==> config.mk <==
export PLATFORM = ihp-sg13g2
export DESIGN_NAME = rpc_echo_app_flow_sched
export DESIGN_NICKNAME = d
export VERILOG_FILES = /design/src/rtl/app_sched_pkg.sv /design/src/rtl/flow_rr_arb.sv /design/src/rtl/rpc_echo_app_flow_sched.sv
export SDC_FILE = /design/constraint.sdc
export NUM_CORES = 1
export LEC_CHECK = 0
export BUFFER_PORTS_ARGS = -buffer_cell sg13g2_buf_2
export CAP_MARGIN = 0
export CELL_PAD_IN_SITES_DETAIL_PLACEMENT = 0
export CELL_PAD_IN_SITES_GLOBAL_PLACEMENT = 2
export CORE_MARGIN = 35
export CORE_UTILIZATION = 24
export DETAILED_ROUTE_END_ITERATION = 6
export PLACE_DENSITY_LB_ADDON = 0.08
export SLEW_MARGIN = 20
export SYNTH_ARGS = -nofsm -noshare
export SYNTH_HDL_FRONTEND = slang
export SYNTH_SLANG_ARGS = --single-unit
==> constraint.sdc <==
create_clock -name clk -period 1.2 [get_ports clk]
set_input_delay 0.06 -clock clk [delete_from_list [all_inputs] [get_ports clk]]
set_output_delay 0.06 -clock clk [all_outputs]
set_load 0.005 [all_outputs]
==> src/rtl/app_sched_pkg.sv <==
// Shared definitions for the echo-app flow scheduler: default sizes and the
// round-robin pick helper used by both the dispatch and requeue arbiters.
package app_sched_pkg;

    localparam int NUM_CTRL  = 4;
    localparam int FLOWID_W  = 8;

    // Widest controller array supported; the helper works at this width and
    // callers truncate the result to their own size.
    localparam int MAX_CTRL  = 16;
    localparam int MAX_IDX_W = 4;

    typedef struct packed {
        logic                 any;
        logic [MAX_IDX_W-1:0] idx;
        logic [MAX_CTRL-1:0]  grant;
    } rr_pick_t;

    // First requester at or after ptr, wrapping inside a power-of-two window
    // described by mask (window size minus one).
    function automatic rr_pick_t rr_pick(input logic [MAX_CTRL-1:0]  req,
                                         input logic [MAX_IDX_W-1:0] ptr,
                                         input logic [MAX_IDX_W-1:0] mask);
        rr_pick_t             r;
        logic [MAX_IDX_W-1:0] cand;
        r = '0;
        for (int k = 0; k < MAX_CTRL; k++) begin
            cand = (ptr + MAX_IDX_W'(k)) & mask;
            if (k <= int'(mask) && !r.any && req[cand]) begin
                r.any         = 1'b1;
                r.idx         = cand;
                r.grant[cand] = 1'b1;
            end
        end
        return r;
    endfunction

endpackage

==> src/rtl/flow_rr_arb.sv <==
// Round-robin picker over N requesters with an optional lock that forces the
// previously issued grant to stay in place until the caller releases it.
module flow_rr_arb
    import app_sched_pkg::*;
#(
    parameter int N  = 4,
    parameter int PW = $clog2(N)
) (
    input  logic [N-1:0]  req_i,
    input  logic [PW-1:0] ptr_i,
    input  logic          lock_i,
    input  logic [PW-1:0] lock_idx_i,
    output logic [N-1:0]  grant_o,
    output logic [PW-1:0] idx_o,
    output logic          any_o
);

    rr_pick_t pick;

    assign pick = rr_pick(MAX_CTRL'(req_i), MAX_IDX_W'(ptr_i), MAX_IDX_W'(N - 1));

    // Locked grant wins over a fresh pick so a stalled grant cannot move.
    always_comb begin
        grant_o = N'(pick.grant);
        idx_o   = PW'(pick.idx);
        any_o   = pick.any;
        if (lock_i) begin
            grant_o = N'(1) << lock_idx_i;
            idx_o   = lock_idx_i;
            any_o   = 1'b1;
        end
    end

endmodule

==> src/rtl/rpc_echo_app_flow_sched.sv <==
// Shares one flow FIFO between NUM_CTRL echo-app controllers: dispatches FIFO
// head IDs to idle controllers round-robin and funnels their requeues back.
module rpc_echo_app_flow_sched
    import app_sched_pkg::*;
#(
    parameter int NUM_CTRL = app_sched_pkg::NUM_CTRL,
    parameter int FLOWID_W = app_sched_pkg::FLOWID_W
) (
    input  logic                         clk,
    input  logic                         rst,
    input  logic                         sched_en,
    input  logic                         flow_fifo_sched_flowid_val,
    input  logic [FLOWID_W-1:0]          flow_fifo_sched_flowid,
    output logic                         sched_flow_fifo_flowid_yumi,
    output logic                         sched_flow_fifo_enqueue_val,
    output logic [FLOWID_W-1:0]          sched_flow_fifo_enqueue_flowid,
    input  logic                         flow_fifo_sched_enqueue_rdy,
    output logic [NUM_CTRL-1:0]          sched_ctrl_flowid_val,
    output logic [FLOWID_W-1:0]          sched_ctrl_flowid,
    input  logic [NUM_CTRL-1:0]          ctrl_sched_flowid_yumi,
    input  logic [NUM_CTRL-1:0]          ctrl_sched_requeue_val,
    input  logic [NUM_CTRL*FLOWID_W-1:0] ctrl_sched_requeue_flowid,
    output logic [NUM_CTRL-1:0]          sched_ctrl_requeue_rdy,
    output logic [NUM_CTRL-1:0]          sched_busy_mask,
    output logic                         sched_idle
);

    localparam int PTR_W = $clog2(NUM_CTRL);

    logic [NUM_CTRL-1:0] busyMask_q, busyMask_d;
    logic [PTR_W-1:0]    dispPtr_q, dispPtr_d;
    logic [PTR_W-1:0]    rqPtr_q, rqPtr_d;
    logic [PTR_W-1:0]    rqLockIdx_q, rqLockIdx_d;
    logic                rqLock_q, rqLock_d;

    logic [NUM_CTRL-1:0] dispGrant, rqGrant;
    logic [PTR_W-1:0]    dispIdx, rqIdx;
    logic                dispAny, rqAny;
    logic                offer, dispHs, rqHs;

    flow_rr_arb #(.N(NUM_CTRL), .PW(PTR_W)) u_disp_arb (
        .req_i      (~busyMask_q),
        .ptr_i      (dispPtr_q),
        .lock_i     (1'b0),
        .lock_idx_i ('0),
        .grant_o    (dispGrant),
        .idx_o      (dispIdx),
        .any_o      (dispAny)
    );

    flow_rr_arb #(.N(NUM_CTRL), .PW(PTR_W)) u_rq_arb (
        .req_i      (ctrl_sched_requeue_val),
        .ptr_i      (rqPtr_q),
        .lock_i     (rqLock_q),
        .lock_idx_i (rqLockIdx_q),
        .grant_o    (rqGrant),
        .idx_o      (rqIdx),
        .any_o      (rqAny)
    );

    assign offer                       = sched_en & flow_fifo_sched_flowid_val & dispAny;
    assign sched_ctrl_flowid_val       = offer ? dispGrant : '0;
    assign sched_ctrl_flowid           = flow_fifo_sched_flowid;
    assign dispHs                      = offer & ctrl_sched_flowid_yumi[dispIdx];
    assign sched_flow_fifo_flowid_yumi = dispHs;

    assign sched_flow_fifo_enqueue_val = rqAny & ctrl_sched_requeue_val[rqIdx];
    assign rqHs                        = sched_flow_fifo_enqueue_val & flow_fifo_sched_enqueue_rdy;
    assign sched_ctrl_requeue_rdy      = sched_flow_fifo_enqueue_val ?
                                         (rqGrant & {NUM_CTRL{flow_fifo_sched_enqueue_rdy}}) : '0;

    assign sched_busy_mask = busyMask_q;
    assign sched_idle      = ~|busyMask_q;

    // Select the granted controller's slice of the requeue flow ID bus.
    always_comb begin
        sched_flow_fifo_enqueue_flowid = '0;
        for (int i = 0; i < NUM_CTRL; i++) begin
            if (rqIdx == PTR_W'(i)) begin
                sched_flow_fifo_enqueue_flowid = ctrl_sched_requeue_flowid[i*FLOWID_W +: FLOWID_W];
            end
        end
    end

    // Next state: busy set/clear on handshakes, pointer advance, requeue lock.
    always_comb begin
        busyMask_d  = busyMask_q;
        dispPtr_d   = dispPtr_q;
        rqPtr_d     = rqPtr_q;
        rqLock_d    = rqLock_q;
        rqLockIdx_d = rqLockIdx_q;
        if (dispHs) begin
            busyMask_d = busyMask_d | dispGrant;
            dispPtr_d  = dispIdx + PTR_W'(1);
        end
        if (rqHs) begin
            busyMask_d = busyMask_d & ~rqGrant;
            rqPtr_d    = rqIdx + PTR_W'(1);
            rqLock_d   = 1'b0;
        end else if (sched_flow_fifo_enqueue_val) begin
            rqLock_d    = 1'b1;
            rqLockIdx_d = rqIdx;
        end
    end

    // State registers; reset drops any in-flight grant without completing it.
    always_ff @(posedge clk) begin
        if (rst) begin
            busyMask_q  <= '0;
            dispPtr_q   <= '0;
            rqPtr_q     <= '0;
            rqLock_q    <= 1'b0;
            rqLockIdx_q <= '0;
        end else begin
            busyMask_q  <= busyMask_d;
            dispPtr_q   <= dispPtr_d;
            rqPtr_q     <= rqPtr_d;
            rqLock_q    <= rqLock_d;
            rqLockIdx_q <= rqLockIdx_d;
        end
    end

endmodule

### Word level (Yosys, flattened, before mapping)

Index checks and enable logic that the tools add are counted.

| storage, ports and cells | value |
|---|---|
| flip-flop bits (word level) | 11 |
| latch bits | 0 |
| bits in writable memories | 0 |
| memory bits (read-only) | 0 |
| input bits | 53 |
| word-level logic and storage cells | 132 |
| memories kept | 0 |

| operators by class | value |
|---|---|
| add/sub/neg operators | 8 |
| multiply operators | 0 |
| divide/modulo/power cells | 0 |
| magnitude comparators | 18 |
| equal/unequal tests | 3 |
| shifts and indexed selects | 1 |
| multiplexer cells | 55 |
| bitwise logic cells | 17 |
| reduce and logical (&&, ||, !) cells | 25 |

Operators by type and width:

| cell | count |
|---|---|
| $mux 21 | 8 |
| $or 16x4->16 | 6 |
| $lt 2x5->1 const B | 8 |
| $mux 8 | 4 |
| $bmux 1 s2 | 10 |
| $mux 4 | 5 |
| $mux 1 | 19 |
| $demux 1 s2 | 8 |
| $ge 2x1->1 const B | 8 |
| $logic_and 1x1->1 | 14 |
| $add 2x1->2 const B | 4 |
| $add 2x2->2 const B | 4 |
| $and 4x4->4 | 2 |
| $not 4->4 | 2 |
| $logic_not 1->1 | 7 |
| $lt 2x3->1 const B | 2 |
| $and 1x1->1 | 5 |
| $eq 2x2->1 const B | 2 |
| $or 4x4->4 | 1 |
| $reduce_or 4->1 | 1 |
| $shl 1x2->4 const A | 1 |
| $eq 2x1->1 const B | 1 |
| $logic_not 2->1 | 1 |
| $mux 2 | 1 |
| 3 further kinds | 3 |

### Depth between registers and ports, before layout

Gate-level depths: netlist of run 1.

| logic depth | value |
|---|---|
| depth after elaboration | 21 |
| depth in mapped cells | 8 |
| depth with buffers taken out | 6 |

### Cells and area by module

Synthesis of run 1 repeated with hierarchy kept, for this count alone.

| unflattened totals | value |
|---|---|
| cells, all modules | 204 |
| area, all modules | 2692.3 um^2 |

By module, submodules not included:

| module | times used | cells an instance | area each (um^2) |
|---|---|---|---|
| rpc_echo_app_flow_sched | 1 | 96 | 1611.0 |
| flow_rr_arb at u_rq_arb | 1 | 63 | 671.3 |
| flow_rr_arb at u_disp_arb | 1 | 45 | 410.0 |

### Worst setup path before layout of run 1

Ideal clock, no wire load.

| path | value |
|---|---|
| kind | reg2reg |
| from | register dispPtr_q[1] |
| to | register dispPtr_q[0] |
| arrival | 1095 ps |
| data required time | 1073 ps |
| path slack | -22 ps |
| stages on the path, launching flop included | 7 |
| buffers on the path | 1 |
| cell sequence | dfrbpq_1 -> buf_16 -> o21ai_1 -> a221oi_1 -> mux4_1 -> nor2b_2 -> o21ai_1 |

| between the ends | value |
|---|---|
| cells in the longest elaborated chain, start to end | 15 |

RTL lines:

| element | line | RTL |
|---|---|---|
| from (decl) | rpc_echo_app_flow_sched.sv:31 | `logic [PTR_W-1:0] dispPtr_q, dispPtr_d;` |
| from (signal assigned) | rpc_echo_app_flow_sched.sv:116 | `dispPtr_q <= dispPtr_d;` |
| parallel branches: the longest is 11 deep, another holds $add 2x1->2 | -- |  |
| $mux 21 * | app_sched_pkg.sv:29 | `if (k <= int'(mask) && !r.any && req[cand]) begin` |
| $bmux 1 s2 | rpc_echo_app_flow_sched.sv:64 | `assign dispHs = offer & ctrl_sched_flowid_yumi[dispIdx];` |
| $mux 1 (implied by the code) | rpc_echo_app_flow_sched.sv:64 |  |
| $and 1x1->1 * | rpc_echo_app_flow_sched.sv:64 |  |
| named net sched_flow_fifo_flowid_yumi | rpc_echo_app_flow_sched.sv:14 | `output logic sched_flow_fifo_flowid_yumi,` |

Mark *: on every way through the listed nets, which the timed path passes. The select of a mux whose other input is x is not followed.
A chain may end at the register's enable or synchronous reset.

### Final worst setup path of run 1

| path | value |
|---|---|
| from | register dispPtr_q[1] |
| to | output port sched_flow_fifo_flowid_yumi |

| between the ends | value |
|---|---|
| cells in the longest elaborated chain, start to end | 15 |

RTL lines:

| element | line |
|---|---|
| parallel branches: the longest is 11 deep, another holds $add 2x1->2 | -- |
| $mux 21 * | app_sched_pkg.sv:29 |
| $bmux 1 s2 | rpc_echo_app_flow_sched.sv:64 |
| $mux 1 (implied by the code) | rpc_echo_app_flow_sched.sv:64 |
| $and 1x1->1 * | rpc_echo_app_flow_sched.sv:64 |
| to (decl) | rpc_echo_app_flow_sched.sv:14 |

Mark *: on every way between the ends. The select of a mux whose other input is x is not followed.

==> results.yml, run 1 <==
sta:
  drv_fanout: 0
  slew_headroom: 0.903
  finalSetupViolCount: 25
  final_max_slew_viol_count: 0
  finClkSkew_ps: 0.932
  hold_viol: 0
  setup_slack_ps: -137
  finalCritPeriodShare: 1.11
  max_freq_ghz: 0.748
  tightest_slew_ps: 242
  period_minus_slack_ps: 1340
  rsz0062_at_grt: "yes"
synth:
  synth_cell_types: 35
  ys_warn_count: 1
  ys_ff_latch: 11
  synth_seq_area_share: 0.240
  synth_area_sq_mm: 0.00224
  synthCells: 154
  syn_avg_cell_area_sq_um: 14.6
grt:
  track_usage: 0.0375
  grt_pass1_wl_mm: 11.5
  first_global_vias: 1536
  antenna_found_initial: 0
  globalRoute.totalOverflow: 0
  grt_max_degree: 9
pwr:
  p_sw_frac: 0.284
  ir_drop_mv: 6.90
  leakage_nw: 342
  p_per_area_mw_per_mm2: 446
  p_seq_frac: 0.356
  switchingPower_w: 0.000451
  p_int_w: 0.00114
  comb_power_share: 0.530
  finalPower_w: 0.00159
  clkPwrFrac: 0.114
clock_network:
  insertion_delay_ps: 170
  h-tree-depth: 1
  cts.clk_slew.worst_paths_ps: 50
  hold_buffers: 0
  clock_path_buffers: 2
  cts_root_buf: "buf_4"
  cts_inserted_buffers: 3
  cts_tree: "done"
  cts.sinks: 11
route:
  initialDrtViolationCount: 95
  viasPerCell: 5.21
  vias: 1553
  metal2_length_mm: 4.98
  dr_wl_metal4_microns: 86
  drc_errors: 0
  ant_nets: 0
  routed_wl_mm: 8.33
  wire_per_inst_microns: 28.0
  drt_first_pass_iters: 4
  dr_wl_metal3_mm: 3.26
final_layout:
  nFillCells: 594
  multiInputGateArea_sq_mm: 0.00147
  mostFrequentLayoutCell: "buf_2"
  area_growth_syn_to_layout_pct: 58.6
  post-route-util: 0.407
  register_area_sq_um: 548
  fin_nets: 352
  n_antenna_cell: 0
  final_cells: 298
  drive_gt1_frac: 0.399
  final_cell_mix: "80 x buf_2, 60 x buf_1, 15 x o21ai_1, 11 x tiehi, 10 x a21oi_1"
setup_path:
  worst_ep_arrival_time_ps: 1280
  setup.worst_path.class: "reg -> out"
  worstSetupStartpointType: "flip-flop"
  ff2ff_path_depth: 10
  path_max_fanout: 6
  endpoint_kind: "output pin"
  cp.required_ps: 1140
status:
  violations: "negative setup slack"
  status: "finished, violations left"
floorplanning:
  die_h_microns: 167
  start_util: 0.256
  core_sq_mm: 0.00875
  num_tap_cells: 0
  ios: 84
  row_count: 24
  die_x_microns: 167
  dieArea_sq_mm: 0.0278
placed_design:
  place_inst: 259
  port_buffers: 67
  dp_hpwl_mm: 6.95
  gp_congestion: 0.554
flow_run:
  maxCapViolations: 0
worst_hold_path:
  holdCritPathClass: "in -> reg"
  whs_path_depth: 2
final cells by class:
class,instances,share of cell area
tie,11,0.0224
inverter,10,0.0194
timing repair buffer,148,0.377
clock buffer,3,0.0122
multi-input combinational,114,0.414
sequential,11,0.154
clock inverter,1,0.00153
repair_timing:
item	CTS	global route
gates cloned	0	0
pin swaps	13	15
resized for setup	14	23
setup endpoints to repair	26	29
setup buffers	20	19
metal layers:
layer   track usage  vias to the layer above  share of wire
Metal5            0                        -              0
Metal4            0                        0          0.010
Metal3       0.0538                       22           0.39
Metal2        0.101                      684           0.60
Metal1            -                      847              -
metrics by stage:
stage	setup slack (ps)	hold slack, ps	TNS (ps)	area [sq um]
after floorplan	-1.54	173	-1.54	2330
after CTS	-122	31.5	-2080	3330
after global routing	-227	25.3	-4490	3560
after global placement	-66.0	120	-363	3050
final	-137	34.2	-2090	3560
after detailed placement	-91.9	120	-693	3050
synthesized netlist by cell type, drive strengths merged:
| cell type | instances | area (sq um) |
|---|---|---|
| a221oi | 4 | 58.1 |
| a22oi | 2 | 21.7 |
| nand3b | 2 | 25.4 |
| nand2b | 5 | 45.4 |
| or2 | 5 | 47.2 |
| nand4 | 2 | 21.8 |
| buf | 18 | 252 |
| or3 | 1 | 12.7 |
| and3 | 2 | 25.4 |
| dfrbpq | 11 | 539 |
| nor4 | 3 | 32.7 |
| nand2 | 7 | 50.8 |
| tiehi | 1 | 7.26 |
| a21oi | 18 | 169 |
| nand3 | 3 | 27.2 |
| mux4 | 9 | 343 |
| xnor2 | 1 | 14.5 |
| inv | 10 | 68.9 |
| o21ai | 15 | 136 |
| and2 | 5 | 45.4 |
| a21o | 2 | 25.4 |
| mux2 | 4 | 72.6 |
| nor2 | 12 | 90.7 |
| nor3 | 6 | 54.4 |
| nor2b | 6 | 58.1 |
registers in the layout, summed over array words and instances (netlist names):
name and cells:
sched_busy_mask 4, rqPtr_q 2, rqLockIdx_q 2, dispPtr_q 2, rqLock_q 1
logic make-up (layout without fill, tap and decap cells):
kind of cell / Yosys count / in the layout / share of synthesized area
and+or+nand+nor: 59 / 59 / 0.239
AOI/OAI and AO/OA: 41 / 41 / 0.183
buffers and inverters: 28 / 162 / 0.143
muxes: 13 / 13 / 0.185
DFF: 11 / 11 / 0.240
other: 1 / 11 / 0.00323
xor gates and xnor gates: 1 / 1 / 0.00647
path summary, 6_finish.rpt:
check,startpoint,to,slack [ps]
worst max-delay path,dispPtr_q[1],sched_flow_fifo_flowid_yumi,-140
worst min-delay path,rst,sched_busy_mask[2],30
worst max register to register,dispPtr_q[1],sched_busy_mask[0],-120
worst min register to register,rqLockIdx_q[0],rqLockIdx_q[0],320
power by group through the flow:
stage / clock [W] / sequential (W) / combinational (W)
final: 0.000181 / 0.000566 / 0.000841
after global routing: 0.000206 / 0.000567 / 0.000910
after CTS: 0.000192 / 0.000561 / 0.000772
after detailed placement: 0 / 0.000569 / 0.000701
after global placement: 0 / 0.000569 / 0.000696
after floorplan: 0 / 0.000561 / 0.000441
critical path: stages, from the launching register on:
cell	delay (ps)
dfrbpq_2	220
buf_1	80
nand2b_1	60
a21oi_2	60
a221oi_1	110
buf_2	130
mux4_1	260
nor2b_2	100
buf_2	80
Power figures use the tool's default switching activity.
==> run 2, diff against run 1 <==
==> constraint.sdc (replaced) <==
create_clock -name clk -period 1.2 [get_ports clk]
set_input_delay 0.18 -clock clk [delete_from_list [all_inputs] [get_ports clk]]
set_output_delay 0.18 -clock clk [all_outputs]
set_load 0.005 [all_outputs]
==> run 2 against run 1 <==
  * Combinational power up 4.2%
  * Final cell count is 3.4% higher
  * Setup slack got worse by 120 ps
  * Largest cell class is now buffers
  * Count of clock-buffer cells in the layout is the same
  * Maximum frequency decreased by 8.0%
  * Cell area up 3.6%
  * The run still ends with negative setup slack unresolved
==> results.yml, run 2 (synthesis gave the netlist of run 1 again) <==
status:
  status: "finished, violations left"
  violations: "negative setup slack"
placed_design:
  port_buffers: 67
  gp_congestion: 0.556
  place_ws_ps: -112
  dp_hpwl_mm: 7.01
  place_inst: 267
final_layout:
  post-route-util: 0.421
  n_antenna_cell: 0
  multiInputGateArea_sq_mm: 0.00147
  final_cell_mix: "85 x buf_2, 62 x buf_1, 15 x o21ai_1, 12 x a21oi_1, 11 x tiehi"
  nFillCells: 605
  register_area_sq_um: 553
  mostFrequentLayoutCell: "buf_2"
  final_cells: 308
  fin_nets: 362
  largest_reg_flops: 4
  drive_gt1_frac: 0.419
  area_growth_syn_to_layout_pct: 64.3
floorplanning:
  num_tap_cells: 0
  start_util: 0.256
  dieArea_sq_mm: 0.0278
  row_count: 24
  die_h_microns: 167
  die_x_microns: 167
  ios: 84
  core_sq_mm: 0.00875
route:
  initialDrtViolationCount: 127
  drt_first_pass_iters: 4
  ant_nets: 0
  wire_per_inst_microns: 27.4
  viasPerCell: 5.22
  routed_wl_mm: 8.44
  vias: 1607
  drc_errors: 0
setup_path:
  critPathTopFamily: "multiplexers"
  worst_ep_arrival_time_ps: 1270
  worstSetupStartpointType: "flip-flop"
  slowest_delay_ps: 200
  cp.required_ps: 1020
  cp_cell_sequence: "mux2_1 > a221oi_1 > a21oi_2 > buf_8 > mux4_1 > buf_2"
  cp_slowest_cell: "dfrbpq_2"
  crit_buf_inv: 2
  endpoint_kind: "output pin"
  path_max_fanout: 8
  setup.worst_path.class: "reg -> out"
sta:
  finalSetupViolCount: 25
  drv_fanout: 0
  max_freq_ghz: 0.688
  period_minus_slack_ps: 1450
  rsz0062_at_grt: "yes"
  finClkSkew_ps: 4.40
  setup_slack_ps: -253
  slew_headroom: 0.917
  hold_viol: 0
  tightest_slew_ps: 209
  finalCritPeriodShare: 1.21
  final_max_slew_viol_count: 0
flow_run:
  maxCapViolations: 0
clock_network:
  clock_path_buffers: 2
  cts_tree: "done"
  h-tree-depth: 1
  cts.sinks: 11
  hold_buffers: 0
  cts_root_buf: "buf_4"
  insertion_delay_ps: 170
  cts_inserted_buffers: 3
  cts.clk_slew.worst_paths_ps: 50
grt:
  antenna_found_initial: 0
  globalRoute.totalOverflow: 0
  grt_max_degree: 9
  first_global_vias: 1680
  track_usage: 0.0389
  grt_pass1_wl_mm: 12.1
worst_hold_path:
  holdCritPathClass: "in -> reg"
pwr:
  finalPower_w: 0.00163
  ir_drop_mv: 4.88
  leakage_nw: 333
  p_per_area_mw_per_mm2: 442
-- run 2: final timing paths --
path                      startpoint                                end  slack [ps]  cells past startpoint
setup reg to reg          rqPtr_q[1]                         rqPtr_q[0]        -230                      9
hold reg to reg   sched_busy_mask[2]                 sched_busy_mask[2]         320                      2
hold / removal                   rst                 sched_busy_mask[2]         150                      2
setup / recovery          rqPtr_q[1]  sched_flow_fifo_enqueue_flowid[5]        -250                      6
-- run 2: what timing repair did --
item | in CTS | in global routing
setup endpoints to repair | 29 | 29
setup buffers | 29 | 12
pin swaps | 17 | 13
gates resized for setup | 28 | 25
-- run 2: worst register-to-register path: cells and delay by family (launching register included) --
kind / cells / stage delay [ps]
buf+inv: 3 / 270
mux: 1 / 160
simple gates: 1 / 90
flops: 1 / 200
compound gates: 4 / 630
-- run 2: cell type report --
type | count | area share
clock buffers | 3 | 0.0118
tie cells | 11 | 0.0216
clock inverters | 1 | 0.00148
flip-flops and latches | 11 | 0.150
inverters | 10 | 0.0187
multi-input cells | 114 | 0.397
repair buffers | 158 | 0.399
-- run 2: routing by layer --
layer,share of wire,routed length [microns],vias to the layer above,track usage
Metal1,-,-,858,-
Metal2,0.59,4960,735,0.101
Metal3,0.41,3440,14,0.0593
Metal4,0.0038,32,0,0
Metal5,0,0,-,0
-- run 2: per-stage QoR --
stage               instance area [sq um]  setup TNS (ps)  hold slack (ps)
global route                         3690           -6460              154
floorplan                            2330           -1.54              281
detailed placement                   3110           -1650              322
global placement                     3110           -1360              315
CTS                                  3490           -3820              154
finish                               3690           -4280              152
-- run 2: power breakdown --
part           total (W)  internal (W)  switching (W)
Combinational   0.000876      0.000523       0.000353
Sequential      0.000572      0.000546      0.0000255
Clock           0.000182     0.0000946      0.0000871
==> run 3, diff against run 2 <==
==> constraint.sdc (replaced) <==
create_clock -name clk -period 1.2 [get_ports clk]
set_input_delay 0.18 -clock clk [delete_from_list [all_inputs] [get_ports clk]]
set_output_delay 0.18 -clock clk [all_outputs]
set_load 0.1 [all_outputs]
==> run 3 against run 2 <==
  * The flow still finishes with violations (negative setup slack)
  * Critical path depth up 1
  * Global-route usage up 0.076 points
  * Register-to-register slack about the same
  * Maximum frequency down 5.3%
  * First-iteration DRC count down 14%
  * Sequential share of layout area down 2.3 points
  * Die area unchanged
  * Final cell count down 2.9%
  * Largest cell class unchanged
  * Count of clock-buffer cells in the layout unchanged
  * Wire length up 2.6%
  * Hold slack better by 22 ps
==> results.yml, run 3 (synthesis gave the netlist of run 1 again) <==
pwr:
  finalPower_w: 0.00244
  ir_drop_mv: 9.73
  p_per_area_mw_per_mm2: 559
  leakage_nw: 321
placed_design:
  placed_area_sq_mm: 0.00389
  dp_hpwl_mm: 7.43
  gp_congestion: 0.555
  place_ws_ps: -202
  port_buffers: 67
  place_inst: 273
sta:
  rsz0062_at_grt: "yes"
  final_max_slew_viol_count: 0
  max_freq_ghz: 0.652
  setup_slack_ps: -334
  finalSetupViolCount: 28
  tightest_slew_ps: 223
  finalCritPeriodShare: 1.28
  hold_viol: 0
  period_minus_slack_ps: 1530
  drv_fanout: 0
  finClkSkew_ps: 0.357
  slew_headroom: 0.911
setup_path:
  setup.worst_path.class: "reg -> out"
  cp_slowest_cell: "mux4_1"
  cp_cell_sequence: "mux2_1 > a221oi_1 > buf_1 > a21oi_2 > buf_4 > mux4_1 > buf_16"
  worst_ep_arrival_time_ps: 1350
  cp.required_ps: 1020
  r2r-start: "rqPtr_q[1]"
  endpoint_kind: "output pin"
  path_max_fanout: 3
  crit_buf_inv: 3
  critPathTopFamily: "multiplexers"
  reg2reg_to: "rqLock_q"
  slowest_delay_ps: 240
  worstSetupStartpointType: "flip-flop"
  r2r_slack_ps: -230
  ff2ff_path_depth: 12
route:
  drt_first_pass_iters: 4
  viasPerCell: 5.35
  metal2_length_mm: 4.89
  routed_wl_mm: 8.66
  wire_per_inst_microns: 29.0
  drc_errors: 0
  initialDrtViolationCount: 109
  highest_layer: "Metal4"
  ant_nets: 0
  vias: 1601
  dr_wl_metal3_mm: 3.66
  dr_wl_metal4_microns: 111
final_layout:
  register_area_sq_um: 553
  mostFrequentLayoutCell: "buf_2"
  fin_nets: 353
  n_antenna_cell: 0
  drive_gt1_frac: 0.458
  post-route-util: 0.499
  stdcell_area_sq_mm: 0.00437
  final_cell_mix: "65 x buf_2, 50 x buf_1, 19 x buf_16, 15 x o21ai_1"
  area_growth_syn_to_layout_pct: 94.7
  multiInputGateArea_sq_mm: 0.00149
  final_cells: 299
  nFillCells: 519
  largest_reg_flops: 4
floorplanning:
  num_tap_cells: 0
  dieArea_sq_mm: 0.0278
  core_sq_mm: 0.00875
  ios: 84
  start_util: 0.256
  row_count: 24
  die_h_microns: 167
  die_x_microns: 167
clock_network:
  cts.clk_slew.worst_paths_ps: 40
  cts_tree: "done"
  cts.sinks: 11
  h-tree-depth: 1
  insertion_delay_ps: 170
  hold_buffers: 0
  cts_inserted_buffers: 3
  clock_path_buffers: 2
  cts_root_buf: "buf_4"
status:
  status: "finished, violations left"
  violations: "negative setup slack"
worst_hold_path:
  min-delay-start: "rst"
  whs_path_depth: 2
  hold_end: "rqLockIdx_q[0]"
  holdCritPathClass: "in -> reg"
grt:
  grt_pass1_wl_mm: 12.3
  antenna_found_initial: 0
  first_global_vias: 1671
  globalRoute.totalOverflow: 0
  grt_max_degree: 9
  track_usage: 0.0397
flow_run:
  maxCapViolations: 0
run 3: changes by cell type in the layout (fill, tap and decap cells not counted), sizes merged:
| cell | change |
|---|---|
| buf | -9 |
run 3: what timing repair did:
action / CTS / global route
pin swaps: 12 / 20
cloned: 0 / 0
setup buffers: 16 / 10
setup endpoints to repair: 30 / 30
resized for setup: 16 / 30
run 3: layout make-up:
cell class | count | area share
multi-input combinational | 114 | 0.340
clock inverter | 1 | 0.00125
tie | 11 | 0.0183
clock buffer | 3 | 0.00996
timing repair buffer | 149 | 0.488
sequential | 11 | 0.127
inverter | 10 | 0.0158
run 3: worst max path at each step:
stage / from / end / slack [ps] / cells after the start
after floorplan: sched_busy_mask[2] / sched_busy_mask[1] / -700 / 6
after global placement: ctrl_sched_requeue_val[0] / sched_ctrl_requeue_rdy[3] / -170 / 8
after detailed placement: ctrl_sched_requeue_val[2] / sched_flow_fifo_enqueue_val / -200 / 8
after CTS: rqPtr_q[1] / sched_ctrl_requeue_rdy[3] / -340 / 7
after global routing: rqPtr_q[1] / sched_flow_fifo_enqueue_flowid[2] / -440 / 8
final: rqPtr_q[1] / sched_flow_fifo_enqueue_flowid[5] / -330 / 7
run 3: worst reg2reg max path, stage delays in order, from the launching register on:
cell and delay (ps):
dfrbpq_2 210, buf_2 100, nor2b_2 110, a221oi_1 40, buf_2 110, buf_2 80, o21ai_1 140, buf_2 120
buf_1 70, and3_1 140, buf_1 80, o21ai_1 60, nor2_1 60
run 3: layer usage:
layer   vias to the layer above  global-route usage
Metal2                      731               0.101
Metal3                       26              0.0618
Metal5                        -                   0
Metal4                        0            0.000467
Metal1                      844                   -
run 3: where the power goes:
part           switching [W]  internal, W
registers          0.0000258     0.000546
clock network      0.0000745    0.0000943
logic               0.000824     0.000880
total               0.000924      0.00152
run 3: through the flow:
step                      hold WS (ps)  setup TNS [ps]
after floorplan                    281           -7130
after global placement             314           -3050
after detailed placement           318           -3670
after CTS                          173           -5800
after global routing               175           -8440
final                              173           -5980
